--- src/rtl/cp0_exc_unit.sv ---
// CP0 coprocessor block: BadVAddr, Count, Compare, Status, Cause and EPC,
// with interrupt gating, a Count prescaler, a sticky timer interrupt and
// exception entry/return sequencing for the MEM stage.
module cp0_exc_unit #(
    parameter int          NUM_HW_INT       = 6,
    parameter int          COUNT_DIV        = 2,
    parameter int          TIMER_ZERO_GUARD = 1,
    parameter logic [31:0] EXC_VECTOR       = 32'hBFC0_0380,
    parameter logic [31:0] INT_VECTOR       = 32'hBFC0_0380,
    parameter logic [31:0] PC_RESET         = 32'hBFC0_0000
) (
    input  logic                  cpu_clk_50M,
    input  logic                  cpu_rst,
    input  logic                  we,
    input  logic [4:0]            waddr,
    input  logic [31:0]           wdata,
    input  logic                  re,
    input  logic [4:0]            raddr,
    output logic [31:0]           rdata,
    input  logic [NUM_HW_INT-1:0] int_i,
    input  logic [31:0]           pc_i,
    input  logic                  in_delay_i,
    input  logic [4:0]            exccode_i,
    input  logic [31:0]           badvaddr_i,
    output logic                  flush,
    output logic                  flush_im,
    output logic [31:0]           cp0_excaddr,
    output logic                  int_req,
    output logic [31:0]           status_o,
    output logic [31:0]           cause_o,
    output logic [31:0]           epc_o,
    output logic                  timer_int_o
);

    localparam logic [4:0]  REG_BADVADDR = 5'd8;
    localparam logic [4:0]  REG_COUNT    = 5'd9;
    localparam logic [4:0]  REG_COMPARE  = 5'd11;
    localparam logic [4:0]  REG_STATUS   = 5'd12;
    localparam logic [4:0]  REG_CAUSE    = 5'd13;
    localparam logic [4:0]  REG_EPC      = 5'd14;

    localparam logic [4:0]  EXC_NONE = 5'h10;
    localparam logic [4:0]  EXC_ERET = 5'h11;
    localparam logic [4:0]  EXC_INT  = 5'h00;
    localparam logic [4:0]  EXC_ADEL = 5'h04;
    localparam logic [4:0]  EXC_ADES = 5'h05;

    localparam logic [31:0] STATUS_MASK  = 32'h1000_FF03;
    localparam logic [31:0] STATUS_RESET = 32'h1000_0000;
    localparam logic [3:0]  PRESC_MAX    = 4'(COUNT_DIV - 1);

    logic [31:0] badvaddr_q, badvaddr_d;
    logic [31:0] count_q, count_d;
    logic [3:0]  presc_q, presc_d;
    logic [31:0] compare_q, compare_d;
    logic [31:0] status_q, status_d;
    logic        bd_q, bd_d;
    logic        ti_q, ti_d;
    logic [5:0]  ip_hw_q, ip_hw_d;
    logic [1:0]  ip_sw_q, ip_sw_d;
    logic [4:0]  exccode_q, exccode_d;
    logic [31:0] epc_q, epc_d;
    logic        timer_q, timer_d;
    logic        int_req_q, int_req_d;
    logic        flush_im_q;

    logic [31:0] cause_q;
    logic [5:0]  hw_pad;
    logic        is_exc, is_eret, wr_ok, timer_hit;

    assign cause_q = {bd_q, ti_q, 14'b0, ip_hw_q, ip_sw_q, 1'b0, exccode_q, 2'b0};

    assign is_eret = (exccode_i == EXC_ERET);
    assign is_exc  = (exccode_i != EXC_NONE) && !is_eret;
    // An mtc0 that coincides with an exception or ERET is discarded.
    assign wr_ok   = we && !is_exc && !is_eret;

    // Next-state logic for every CP0 field.
    always_comb begin
        hw_pad     = '0;
        for (int i = 0; i < NUM_HW_INT; i++) hw_pad[i] = int_i[i];

        badvaddr_d = badvaddr_q;
        count_d    = count_q;
        presc_d    = presc_q;
        compare_d  = compare_q;
        status_d   = status_q;
        bd_d       = bd_q;
        epc_d      = epc_q;
        exccode_d  = exccode_q;
        ip_sw_d    = ip_sw_q;

        ip_hw_d    = {hw_pad[5] | timer_q, hw_pad[4:0]};
        ti_d       = timer_q;

        if (wr_ok && waddr == REG_COUNT) begin
            count_d = wdata;
            presc_d = '0;
        end else if (presc_q == PRESC_MAX) begin
            count_d = count_q + 32'd1;
            presc_d = '0;
        end else begin
            presc_d = presc_q + 4'd1;
        end

        if (wr_ok && waddr == REG_COMPARE) compare_d = wdata;
        if (wr_ok && waddr == REG_STATUS)  status_d  = wdata & STATUS_MASK;
        if (wr_ok && waddr == REG_CAUSE)   ip_sw_d   = wdata[9:8];
        if (wr_ok && waddr == REG_EPC)     epc_d     = wdata;

        if (is_exc) begin
            if (!status_q[1]) begin
                epc_d = in_delay_i ? (pc_i - 32'd4) : pc_i;
                bd_d  = in_delay_i;
            end
            status_d[1] = 1'b1;
            exccode_d   = exccode_i;
            if (exccode_i == EXC_ADEL || exccode_i == EXC_ADES) badvaddr_d = badvaddr_i;
        end else if (is_eret) begin
            status_d[1] = 1'b0;
        end

        // Compare against the Count value being loaded so the flag rises on
        // the same edge Count reaches Compare.
        timer_hit = (count_d == compare_q) && ((TIMER_ZERO_GUARD == 0) || (compare_q != 32'd0));
        if (wr_ok && waddr == REG_COMPARE) timer_d = 1'b0;
        else                               timer_d = timer_q | timer_hit;

        int_req_d = status_q[0] && !status_q[1] && |(cause_q[15:8] & status_q[15:8]);
    end

    // State registers with synchronous reset taking priority over everything.
    always_ff @(posedge cpu_clk_50M) begin
        if (cpu_rst) begin
            badvaddr_q <= '0;
            count_q    <= '0;
            presc_q    <= '0;
            compare_q  <= '0;
            status_q   <= STATUS_RESET;
            bd_q       <= 1'b0;
            ti_q       <= 1'b0;
            ip_hw_q    <= '0;
            ip_sw_q    <= '0;
            exccode_q  <= '0;
            epc_q      <= '0;
            timer_q    <= 1'b0;
            int_req_q  <= 1'b0;
            flush_im_q <= 1'b0;
        end else begin
            badvaddr_q <= badvaddr_d;
            count_q    <= count_d;
            presc_q    <= presc_d;
            compare_q  <= compare_d;
            status_q   <= status_d;
            bd_q       <= bd_d;
            ti_q       <= ti_d;
            ip_hw_q    <= ip_hw_d;
            ip_sw_q    <= ip_sw_d;
            exccode_q  <= exccode_d;
            epc_q      <= epc_d;
            timer_q    <= timer_d;
            int_req_q  <= int_req_d;
            flush_im_q <= flush;
        end
    end

    // Redirect address and flush; ERET forwards a same-cycle EPC write.
    always_comb begin
        flush       = 1'b0;
        cp0_excaddr = 32'd0;
        if (cpu_rst) begin
            cp0_excaddr = PC_RESET;
        end else if (exccode_i != EXC_NONE) begin
            flush = 1'b1;
            if (exccode_i == EXC_INT)      cp0_excaddr = INT_VECTOR;
            else if (is_eret)              cp0_excaddr = (we && waddr == REG_EPC) ? wdata : epc_q;
            else                           cp0_excaddr = EXC_VECTOR;
        end
    end

    // mfc0 read port, no write bypass.
    always_comb begin
        rdata = 32'd0;
        if (!cpu_rst && re) begin
            case (raddr)
                REG_BADVADDR: rdata = badvaddr_q;
                REG_COUNT:    rdata = count_q;
                REG_COMPARE:  rdata = compare_q;
                REG_STATUS:   rdata = status_q;
                REG_CAUSE:    rdata = cause_q;
                REG_EPC:      rdata = epc_q;
                default:      rdata = 32'd0;
            endcase
        end
    end

    assign flush_im    = flush_im_q;
    assign int_req     = int_req_q;
    assign status_o    = status_q;
    assign cause_o     = cause_q;
    assign epc_o       = epc_q;
    assign timer_int_o = timer_q;

endmodule

--- config.mk ---
export PLATFORM = ihp-sg13g2
export DESIGN_NAME = cp0_exc_unit
export DESIGN_NICKNAME = d
export VERILOG_FILES = /design/src/rtl/cp0_exc_unit.sv
export SDC_FILE = /design/constraint.sdc
export NUM_CORES = 1
export LEC_CHECK = 0
export BUFFER_PORTS_ARGS = -buffer_cell sg13g2_buf_2
export CORE_ASPECT_RATIO = 1.4
export CORE_MARGIN = 25
export CORE_UTILIZATION = 51
export CTS_BUF_LIST = sg13g2_buf_4
export DETAILED_ROUTE_END_ITERATION = 10
export GPL_TIMING_DRIVEN = 0
export PLACE_DENSITY = 0.79
export SLEW_MARGIN = 20
export SYNTH_ARGS = -nofsm -noshare
export SYNTH_HDL_FRONTEND = slang
export SYNTH_SLANG_ARGS = --single-unit
--- constraint.sdc ---
create_clock -name cpu_clk_50M -period 2 [get_ports cpu_clk_50M]
set_input_delay 0.2 -clock cpu_clk_50M [delete_from_list [all_inputs] [get_ports cpu_clk_50M]]
set_output_delay 0.2 -clock cpu_clk_50M [all_outputs]
set_load 0.05 [all_outputs]
==> results of run 1 <==
[registers in the layout, summed over array words and instances, names as in the netlist, 2 cells and up]
signal and flops:
exccode_q 5, compare_q 32, ip_hw_q 6, presc_q 4
badvaddr_q 32, count_q 32, epc_o 32, ip_sw_q 2
status_o 11
[worst max-delay path, stage by stage, from the launching register on]
cell	delay [ns]
sg13g2_dfrbpq_2	0.23
sg13g2_nor2b_2	0.14
sg13g2_nand4_1	0.13
sg13g2_buf_2	0.14
sg13g2_nor3_2	0.16
sg13g2_and3_1	0.17
sg13g2_and4_1	0.18
sg13g2_buf_8	0.09
sg13g2_mux4_1	0.25
sg13g2_nor4_2	0.20
sg13g2_a21oi_2	0.12
sg13g2_o21ai_1	0.10
[final timing paths]
| path | start | endpoint | slack, ns | cells past startpoint |
|---|---|---|---|---|
| max | presc_q[0] | timer_int_o | -0.01 | 11 |
| min | wdata[26] | compare_q[26] | 0.04 | 3 |
| max reg2reg | presc_q[0] | timer_int_o | -0.01 | 11 |
| min reg2reg | badvaddr_q[5] | badvaddr_q[5] | 0.31 | 2 |
[routing by layer]
layer	up-vias	GRT usage	share of wire
Metal3	1151	0.2149	0.40
Metal5	-	0	0.0024
Metal2	6182	0.3745	0.44
Metal1	6083	-	-
Metal4	39	0.04216	0.16
[stage by stage]
stage	instances	power [mW]	cell area (um2)	util	worst slack, ns
floorplan	1626	4.976	21600	-	0.07340
global placement	1858	5.278	23700	0.6136	-0.2732
detailed placement	1938	5.318	24280	0.6286	-0.3256
CTS	2038	7.048	25830	0.6686	-0.07642
global route	2065	7.290	26130	0.6764	-0.09272
finish	2065	7.123	26130	0.6764	-0.01352
[what timing repair did]
item,4_1_cts,5_1_grt
hold buffers,45,6
gates resized for setup,12,21
endpoints found under the setup margin,16,26
pin swaps,10,15
setup buffers,5,25
endpoints found under the hold margin,45,6
[power by group]
part | internal [mW] | total, mW | switching, mW
registers | 4.43 | 4.51 | 0.0727
clock network | 0.898 | 1.76 | 0.860
logic | 0.280 | 0.857 | 0.576
[cell usage after synthesis (23+ instances only)]
cell type,count,area share
sg13g2_a21oi_1,162,0.073
sg13g2_a221oi_1,23,0.017
sg13g2_a22oi_1,80,0.043
sg13g2_and2_1,29,0.013
sg13g2_buf_1,168,0.060
sg13g2_dfrbpq_1,161,0.39
sg13g2_nand2_1,238,0.086
sg13g2_nand2b_1,38,0.017
sg13g2_nand3_1,33,0.015
sg13g2_nand4_1,28,0.015
sg13g2_nor2_1,90,0.032
sg13g2_nor2b_1,31,0.014
sg13g2_nor3_1,34,0.015
sg13g2_nor4_1,25,0.013
sg13g2_o21ai_1,51,0.023
sg13g2_xnor2_1,59,0.042
sg13g2_xor2_1,34,0.024
[kinds of logic after synthesis]
logic type | Yosys count
and+or+nand+nor | 602
buffers and inverters | 213
DFF | 161
other | 2
AOI/OAI and AO/OA | 335
muxes | 23
xor gates and xnor gates | 93
[layout make-up]
cell class / instances / share of cell area
repair buffers: 393 / 0.1439
inverters: 19 / 0.003958
flip-flops and latches: 161 / 0.3024
multi-input cells: 1053 / 0.4014
clock inverters: 1 / 0.0002083
tie cells: 199 / 0.05528
plain buffers: 190 / 0.06569
clock buffers: 49 / 0.02722
==> flow_summary.rst, run 1 <==
.. list-table::
   :header-rows: 1

   * - Metric
     - Value
   * - DR iter-0 viols
     - 1700
   * - Worst relative slew slack
     - 0.7967
   * - RSZ-0062 raised after global routing
     - true
   * - Result of the run
     - finished with violations
   * - # Taps
     - 0
   * - Die footprint
     - roughly 62000 um2
   * - Number of register bits inferred by synthesis
     - between 150 and 200
   * - DR WL Metal4
     - approximately 12000 um
   * - Clock Pin Slew Worst Setup and Hold Paths
     - approximately 0.05 ns
   * - Data required time of the worst path
     - 2.28 ns
   * - Simple-Gate Fraction of Synth Area
     - 0.2617
   * - Ratio of cells with drive above 1 in the final layout
     - 0.1724
   * - Combinational family with the most area after synthesis
     - simple AND/OR/NAND/NOR gates
   * - Least-Margin Pin Slew
     - between 0.5 and 0.6 ns
   * - Most common cell after layout, fill and taps aside
     - sg13g2_buf_1
   * - Period minus WS final
     - about 2 ns
   * - Worst slack on hold paths
     - around 0.043 ns
   * - Clock tree from TritonCTS
     - built
   * - Number of hold violations in the final report
     - 0
   * - Tightest Hold Check Type
     - in -> reg
   * - Mapped Avg Cell Area
     - 14.11 um2
   * - Violated checks
     - max-fanout violations, negative setup slack
   * - Final-stage net count
     - 2188
   * - Number of max-fanout violations in the final report
     - 1
   * - Largest net degree at the start of global routing
     - 17
   * - Die Wd
     - about 220 um
   * - Power density normalized to cell area
     - around 270 nW/um2
   * - Area taken by multi-input logic gates
     - roughly 10000 um2
   * - Drt pass-1 iters
     - 5
   * - Cell count after synthesis
     - between 1000 and 1500
   * - Slew Viols, Final
     - 0
   * - Via count of the routed design
     - 13460
   * - Routed wl Metal3
     - around 30000 um
   * - Initial standard-cell utilization of the core
     - 0.5221
   * - Via density
     - around 6.5
   * - Via count of the first global-routing pass
     - around 12000
   * - Post-DRT Antenna Nets
     - 0
   * - Top-Level Pins
     - 286
   * - Post-route Metal2 wirelength
     - 32090 um
   * - Fin worst setup slack
     - -0.01352 ns
   * - Layout overhead on the synthesized area
     - 29.57%
   * - Clock latency of the later-clocked register in the worst-skew pair
     - around 0.42 ns
   * - Maximum buffer depth of the clock tree
     - 3
   * - Inserted Clock Buffers
     - 49
   * - Type of the setup path with the least slack
     - reg -> reg
   * - Detailed placer's ending HPWL
     - between 50000 and 60000 um
   * - Remaining global-route overflow
     - 0
   * - Portion of the post-synthesis area used by sequential elements
     - 0.3912
   * - GRT Util Overall
     - 0.1523
   * - Final setup skew
     - roughly 0.012 ns
   * - Main synth FF type
     - sg13g2_dfrbpq_1
   * - Endpoint class of the critical path
     - register
   * - Cell row count
     - between 60 and 70
   * - Max_cap viols
     - 0
   * - Number of sinks driven by the clock tree
     - approximately 160
   * - Worst EP arrival
     - roughly 2.3 ns
   * - Clock Root Buffer
     - sg13g2_buf_4
   * - Die extent in y
     - ~290 um
   * - Routed WL
     - between 70000 and 80000 um
   * - Peak supply drop
     - approximately 7.6 mV
   * - Setup violation total in the final timing report
     - 1
   * - Average detailed-routed wire length per instance
     - between 30 and 40 um
   * - Final-layout setup total negative slack
     - -0.01352 ns
   * - Fill cell count
     - 1980
   * - Crit path max fanout
     - 6
   * - Fraction of the cycle the final worst path needs
     - 1.007
   * - Initial antenna violation count
     - 0
   * - Share of cell area taken by muxes after synthesis
     - 0.02169
   * - Cell Area, Synth
     - a little over 20000 um2
   * - Synthesized-area fraction occupied by xor and xnor cells
     - 0.06695
   * - Number of remaining DRC errors
     - 0
   * - Global-route wire length before repair
     - a little over 100000 um
   * - Area fraction in compound gates after synthesis
     - 0.1675
   * - Commonest cells after routing, fill and taps aside
     - 264 x sg13g2_buf_1, 246 x sg13g2_buf_2, 237 x sg13g2_nand2_1
   * - Seq. cell area
     - slightly below 8000 um2
   * - Port bufs
     - ~230
   * - Total leakage power
     - ~920 nW
   * - Placeable Area
     - between 30000 and 40000 um2
   * - Top achievable clock speed
     - slightly below 500 MHz
   * - Element type at the critical path start
     - register
   * - Synth unique cells
     - 39
   * - Number of warning messages in the yosys log
     - 1
   * - Last weighted congestion value of the routability-driven placer
     - roughly 0.6
   * - Htree depth
     - 5
   * - Number of antenna cells inserted
     - 0
(Power assumes the default switching activity.)
==> run 2, diff against run 1 <==
- CORE_UTILIZATION: 51 -> 30
- PLACE_DENSITY: 0.79 -> not set
- RECOVER_POWER: not set -> 25
- clock period: 2 -> 2.01 ns (I/O delays scaled with it)
==> flow_summary.rst, run 2 (synthesis results as in run 1) <==
.. list-table::
   :header-rows: 1

   * - Metric
     - Value
   * - Number of remaining DRC errors
     - 0 (unchanged)
   * - Delay of the slowest cell on the worst path
     - 0.29 ns (+0.04 ns)
   * - Endpoint class of the critical path
     - register
   * - Die Wd
     - 269.1 um (+23%)
   * - Result of the run
     - finished with violations
   * - Post-route Metal2 wirelength
     - 35810 um (+12%)
   * - Clock Root Buffer
     - sg13g2_buf_4
   * - Peak supply drop
     - 17.93 mV (+140%)
   * - Port bufs
     - 232 (unchanged)
   * - Library cell contributing the largest single delay on the critical path
     - sg13g2_nand4_1
   * - Cell row count
     - 80 (+31%)
   * - Type of the setup path with the least slack
     - in -> reg
   * - Via density
     - 6.460 (-0.86%)
   * - Initial standard-cell utilization of the core
     - 0.3053 (-0.2167)
   * - Top achievable clock speed
     - about 500 MHz
   * - Number of buffers and inverters on the critical path
     - 4 (+2)
   * - Commonest cells after routing, fill and taps aside
     - 283 x sg13g2_buf_1, 237 x sg13g2_nand2_1, 224 x sg13g2_buf_2
   * - Max_cap viols
     - 0 (unchanged)
   * - Least-Margin Pin Slew
     - 0.7018 ns (+0.1919 ns)
   * - Post-DRT Antenna Nets
     - 0 (unchanged)
   * - Routed WL
     - 81370 um (+10%)
   * - Last weighted congestion value of the routability-driven placer
     - 0.6011 (+1.1%)
   * - Die extent in y
     - 356.8 um (+25%)
   * - Fin worst setup slack
     - -0.03997 ns (-0.02645 ns)
   * - DR iter-0 viols
     - 1539 (-9.5%)
   * - Htree depth
     - 5 (unchanged)
   * - Clock latency of the later-clocked register in the worst-skew pair
     - 0.42 ns (about the same)
   * - Clock tree from TritonCTS
     - built
   * - Top-Level Pins
     - 286 (unchanged)
   * - Maximum buffer depth of the clock tree
     - 3 (unchanged)
   * - Die footprint
     - 96010 um2 (+54%)
   * - Tightest Hold Check Type
     - in -> reg
   * - Placeable Area
     - 66040 um2 (+71%)
   * - Setup violation total in the final timing report
     - 1 (unchanged)
   * - Worst path cell trace
     - buf_2, nor3_1, nand3b_1, buf_1, nand2b_1, buf_8, buf_1, nor4_1, nand4_1, a21o_1, nor4_1, nand4_1, o21ai_1
   * - Ratio of cells with drive above 1 in the final layout
     - 0.1642 (-0.008218)
   * - GRT Util Overall
     - 0.1090 (-0.04323)
   * - Detailed placer's ending HPWL
     - 67460 um (+13%)
   * - Via count of the routed design
     - 13420 (-0.28%)
   * - Element type at the critical path start
     - input pin
   * - Post-Place Cell Area
     - 24280 um2 (unchanged)
   * - Drt pass-1 iters
     - 5 (unchanged)
   * - Remaining global-route overflow
     - 0 (unchanged)
   * - Most common cell after layout, fill and taps aside
     - sg13g2_buf_1
   * - Worst relative slew slack
     - 0.7201 (-0.07655)
   * - Layout overhead on the synthesized area
     - 30.52%
   * - # Taps
     - 0 (unchanged)
   * - Data required time of the worst path
     - 2.29 ns (about the same)
   * - RSZ-0062 raised after global routing
     - true
   * - DR WL Metal4
     - 10230 um (-14%)
   * - Violated checks
     - max-fanout violations, negative setup slack
   * - Worst EP arrival
     - 2.33 ns (+0.03 ns)
   * - Number of max-fanout violations in the final report
     - 1 (unchanged)
   * - Average detailed-routed wire length per instance
     - 39.18 um (+9.8%)
   * - Design Power
     - 7.127 mW (about the same)
   * - Cell class contributing the biggest share of worst-path delay
     - simple AND/OR/NAND/NOR gates
   * - Via count of the first global-routing pass
     - 12590 (+2.5%)
   * - Number of antenna cells inserted
     - 0 (unchanged)
   * - Post-placement worst setup slack
     - -0.5138 ns (-0.1883 ns)
   * - Clock Pin Slew Worst Setup and Hold Paths
     - 0.05 ns (about the same)
   * - Finished Layout Cells
     - 2077 (+0.58%)
   * - Fraction of the cycle the final worst path needs
     - 1.020
   * - Initial antenna violation count
     - 0 (unchanged)
   * - Inserted Clock Buffers
     - 49 (unchanged)
   * - Worst slack on hold paths
     - 0.05021 ns (+0.007129 ns)
   * - Total leakage power
     - 2589 nW (+180%)
   * - Routed wl Metal3
     - 35200 um (+19%)
   * - Total non-filler cell area in the finished layout
     - 26320 um2 (+0.74%)
   * - Crit path max fanout
     - 8 (+2)
   * - Number of sinks driven by the clock tree
     - 161 (unchanged)
   * - Period minus WS final
     - ~2.0 ns
   * - Power density normalized to cell area
     - 270.8 nW/um2 (-0.67%)
   * - Final setup skew
     - 0.01696 ns (+0.004494 ns)
   * - Global-route wire length before repair
     - 111700 um (+9.6%)
   * - Placed Cells incl. Taps
     - 1938 (unchanged)
   * - Number of hold violations in the final report
     - 0 (unchanged)
   * - Slew Viols, Final
     - 0 (unchanged)
   * - Largest net degree at the start of global routing
     - 17 (unchanged)
   * - Final-stage net count
     - 2200 (+0.55%)
run 2: changes by cell type in the layout (fill, tap and decap cells not counted), moves of 2 or more:
cell                  change
sg13g2_buf_1             +19
sg13g2_nor2b_2            +4
sg13g2_a21oi_2            +2
sg13g2_a21oi_1            -2
sg13g2_dfrbpq_2           +2
sg13g2_nor2b_1            -4
sg13g2_dlygate4sd3_1     +15
sg13g2_buf_2             -22
sg13g2_dfrbpq_1           -2
run 2: layer usage:
layer / vias to the layer above / global-route usage / share of wire
Metal5: - / 0 / 0.0017
Metal4: 20 / 0.01783 / 0.13
Metal3: 1001 / 0.1677 / 0.43
Metal2: 6283 / 0.2621 / 0.44
Metal1: 6113 / - / -
run 2: where the power goes:
| part | internal (mW) | total [mW] | switching [mW] |
|---|---|---|---|
| Clock | 0.893 | 1.76 | 0.865 |
| Combinational | 0.291 | 0.875 | 0.584 |
| Sequential | 4.41 | 4.49 | 0.0788 |
| Total | 5.60 | 7.13 | 1.53 |
run 2: worst register-to-register path, stage delays in order, from the launching register on:
cell             delay [ns]
sg13g2_dfrbpq_1        0.17
sg13g2_buf_1           0.22
sg13g2_xnor2_1         0.15
sg13g2_nand4_1         0.21
sg13g2_nor4_1          0.23
sg13g2_nand4_1         0.29
sg13g2_a21o_1          0.17
sg13g2_nor4_1          0.17
sg13g2_nand4_1         0.18
sg13g2_o21ai_1         0.13
run 2: timing repair:
| item | 4_1_cts | 5_1_grt |
|---|---|---|
| gates resized for setup | 17 | 27 |
| setup buffers | 7 | 23 |
| hold buffers | 54 | 12 |
| endpoints found under the hold margin | 56 | 15 |
| setup endpoints to repair | 14 | 43 |
| pin swaps | 7 | 20 |
run 2: metrics by stage:
| stage | TNS [ns] | utilization |
|---|---|---|
| floorplan | 0 | - |
| global placement | -2.534 | 0.3588 |
| detailed placement | -7.786 | 0.3676 |
| CTS | -0.07482 | 0.3934 |
| global route | -0.09249 | 0.3985 |
| finish | -0.03997 | 0.3985 |
run 2: worst paths after layout:
| check | start | to | slack [ns] | depth (start not counted) |
|---|---|---|---|---|
| worst min-delay path | pc_i[17] | epc_o[17] | 0.05 | 4 |
| worst max register to register | compare_q[13] | timer_int_o | -0.03 | 9 |
| worst min register to register | badvaddr_q[30] | badvaddr_q[30] | 0.31 | 2 |
| worst max-delay path | exccode_i[2] | timer_int_o | -0.04 | 13 |
run 2: area by class of cell:
cell class	count	area, um2
flip-flops and latches	161	7904
inverters	19	103.4
multi-input cells	1053	10500
clock inverters	1	5.443
fillers	4271	39720
tie cells	199	1444
clock buffers	49	711.2
plain buffers	188	1691
repair buffers	407	3959
==> run 3, diff against run 2 <==
- SETUP_SLACK_MARGIN: not set -> 0.5
==> flow_summary.rst, run 3 (synthesis results as in run 1) <==
.. list-table::
   :header-rows: 1

   * - Metric
     - Value
   * - Result of the run
     - finished with violations
   * - Violated checks
     - max-fanout violations, negative setup slack
   * - Die footprint
     - 96010 um2 (unchanged)
   * - Type of the setup path with the least slack
     - reg -> reg
   * - Placeable Area
     - 66040 um2 (unchanged)
   * - Number of buffers and inverters on the critical path
     - 4 (unchanged)
   * - Data required time of the worst path
     - 2.29 ns (about the same)
   * - Slew Viols, Final
     - 0 (unchanged)
   * - Worst setup path startpoint
     - count_q[2]
   * - Post-route Metal2 wirelength
     - 37360 um (+4.3%)
   * - RSZ-0062 raised after global routing
     - true
   * - Top achievable clock speed
     - 493.4 MHz (+1.1%)
   * - Htree depth
     - 5 (unchanged)
   * - Peak supply drop
     - 6.339 mV (-65%)
   * - Via count of the routed design
     - 13610 (+1.5%)
   * - Period minus WS final
     - 2.027 ns (-0.02308 ns)
   * - Max_cap viols
     - 0 (unchanged)
   * - Detailed placer's ending HPWL
     - 66340 um (-1.7%)
   * - Clock latency of the later-clocked register in the worst-skew pair
     - 0.42 ns (about the same)
   * - Most Frequent Cell on Critical Path
     - sg13g2_buf_4
   * - Average detailed-routed wire length per instance
     - 38.52 um (-1.7%)
   * - DR WL Metal4
     - 8043 um (-21%)
   * - Top-Level Pins
     - 286 (unchanged)
   * - Initial antenna violation count
     - 1 (+1)
   * - Element type at the critical path start
     - register
   * - Clock Root Buffer
     - sg13g2_buf_4
   * - Via density
     - 6.282 (-2.8%)
   * - Fraction of the cycle the final worst path needs
     - 1.008 (-0.01148)
   * - Final Util
     - 0.4498 (+0.05124)
   * - Timing endpoint of the critical path
     - timer_int_o
   * - Worst EP arrival
     - 2.31 ns (-0.02 ns)
   * - Largest net degree at the start of global routing
     - 17 (unchanged)
   * - Number of hold violations in the final report
     - 0 (unchanged)
   * - Inserted Clock Buffers
     - 49 (unchanged)
   * - Die extent in y
     - 356.8 um (unchanged)
   * - Ratio of cells with drive above 1 in the final layout
     - 0.2492 (+0.08501)
   * - Clock tree from TritonCTS
     - built
   * - Critical R2R Launch
     - count_q[2]
   * - Maximum buffer depth of the clock tree
     - 3 (unchanged)
   * - Remaining global-route overflow
     - 0 (unchanged)
   * - Post-DRT Antenna Nets
     - 0 (unchanged)
   * - Most common cell after layout, fill and taps aside
     - sg13g2_buf_1
   * - Clock Pin Slew Worst Setup and Hold Paths
     - 0.05 ns (about the same)
   * - Post-placement worst setup slack
     - -0.4949 ns (+0.01893 ns)
   * - Worst relative slew slack
     - 0.7215 (+0.001427)
   * - Commonest cells after routing, fill and taps aside
     - 282 x sg13g2_buf_1, 206 x sg13g2_nand2_1, 192 x sg13g2_buf_2
   * - Fill cell count
     - 4074 (-4.6%)
   * - Die Wd
     - 269.1 um (unchanged)
   * - Routed WL
     - 83460 um (+2.6%)
   * - Library cell contributing the largest single delay on the critical path
     - sg13g2_mux4_1
   * - Endpoint class of the critical path
     - register
   * - Last weighted congestion value of the routability-driven placer
     - 0.6020 (+0.15%)
   * - Least-Margin Pin Slew
     - 0.6982 ns (-0.003577 ns)
   * - Power density normalized to cell area
     - 244.4 nW/um2 (-9.8%)
   * - Final-stage net count
     - 2290 (+4.1%)
   * - Delay of the slowest cell on the worst path
     - 0.24 ns (-0.05 ns)
   * - # Taps
     - 0 (unchanged)
   * - Worst reg2reg path depth
     - 13 (+4)
   * - Number of antenna cells inserted
     - 0 (unchanged)
   * - Port bufs
     - 232 (unchanged)
   * - Worst reg2reg endpoint
     - timer_int_o
   * - Number of remaining DRC errors
     - 0 (unchanged)
   * - Cell row count
     - 80 (unchanged)
   * - Number of sinks driven by the clock tree
     - 161 (unchanged)
   * - Setup violation total in the final timing report
     - 1 (unchanged)
   * - DR iter-0 viols
     - 1276 (-17%)
   * - Total leakage power
     - 2469 nW (-4.7%)
   * - Critical Path Stages
     - 13 (unchanged)
   * - Layout overhead on the synthesized area
     - 47.30%
   * - Drt pass-1 iters
     - 5 (unchanged)
   * - Final setup skew
     - 0.01305 ns (-0.003911 ns)
   * - Fin worst setup slack
     - -0.01689 ns (+0.02308 ns)
   * - Worst path cell trace
     - buf_8, nand4_1, buf_4, or2_1, buf_4, nor3_2, and3_1, and4_1, buf_2, mux4_1, nor4_2, a21oi_2, o21ai_1
   * - Via count of the first global-routing pass
     - 12950 (+2.9%)
   * - Crit path max fanout
     - 4 (-4)
   * - Cell class contributing the biggest share of worst-path delay
     - simple AND/OR/NAND/NOR gates
   * - Initial standard-cell utilization of the core
     - 0.3053 (unchanged)
   * - GRT Util Overall
     - 0.1097 (+0.0007026)
   * - Reg2reg setup slack
     - -0.02 ns (about the same)
   * - Routed wl Metal3
     - 37450 um (+6.4%)
   * - Global-route wire length before repair
     - 112900 um (+1.1%)
   * - Number of max-fanout violations in the final report
     - 1 (unchanged)
   * - Seq. cell area
     - 7905 um2 (about the same)
   * - Tightest Hold Check Type
     - in -> reg
   * - Area taken by multi-input logic gates
     - 11020 um2 (+4.9%)
-- run 3: routing by layer --
metal | GRT usage | vias to the layer above | part of all wire
Metal1 | - | 6290 | -
Metal2 | 0.2528 | 6314 | 0.45
Metal3 | 0.1776 | 940 | 0.45
Metal4 | 0.01680 | 69 | 0.096
Metal5 | 0.0006799 | - | 0.0073
-- run 3: worst min-delay path by stage --
stage	to	slack (ns)	cells past startpoint	startpoint
after floorplan	badvaddr_q[6]	0.28	2	badvaddr_q[6]
after global placement	badvaddr_q[6]	0.30	2	badvaddr_q[6]
after detailed placement	exccode_q[4]	0.31	2	exccode_q[4]
after CTS	compare_q[26]	0.003	3	wdata[26]
after global routing	compare_q[6]	-0.003	3	wdata[6]
final	compare_q[7]	0.05	3	wdata[7]
-- run 3: where the power goes --
group	internal, mW	switching, mW
Clock	0.894	0.895
Sequential	4.41	0.0883
Combinational	0.358	0.609
-- run 3: cell type report --
class | instances | share of cell area
tie cells | 199 | 0.04862
multi-input cells | 1053 | 0.3708
repair buffers | 491 | 0.2161
clock buffers | 49 | 0.02394
flip-flops and latches | 161 | 0.2661
inverters | 19 | 0.003665
plain buffers | 194 | 0.07055
clock inverters | 1 | 0.0001833
-- run 3: tightest hold or removal path, delay by kind of cell --
family | cells | cell delay, ns
buffers and inverters | 1 | 0.11
AO/OA/AOI/OAI | 1 | 0.07
AND/OR/NAND/NOR | 1 | 0.05
-- run 3: what timing repair did --
action	CTS	global route
hold buffers	49	15
pin swaps	59	66
setup buffers	86	29
endpoints found under the hold margin	49	16
gates cloned	0	0
setup endpoints to repair	143	130
resized for setup	282	169
-- run 3: per-stage QoR --
| step | hold WS, ns | cells | TNS, ns | total power [mW] | cell area, um2 |
|---|---|---|---|---|---|
| 5_1_grt | -0.003316 | 2167 | -0.07393 | 7.452 | 29700 |
| 3_3_place_gp | 0.2983 | 1858 | -3.400 | 5.283 | 23730 |
| 3_5_place_dp | 0.3077 | 1938 | -11.89 | 5.321 | 24310 |
| 6_report | 0.04760 | 2167 | -0.01689 | 7.259 | 29700 |
| 2_1_floorplan | 0.2755 | 1626 | 0 | 4.951 | 21630 |
| 4_1_cts | 0.003022 | 2123 | 0 | 7.152 | 28130 |
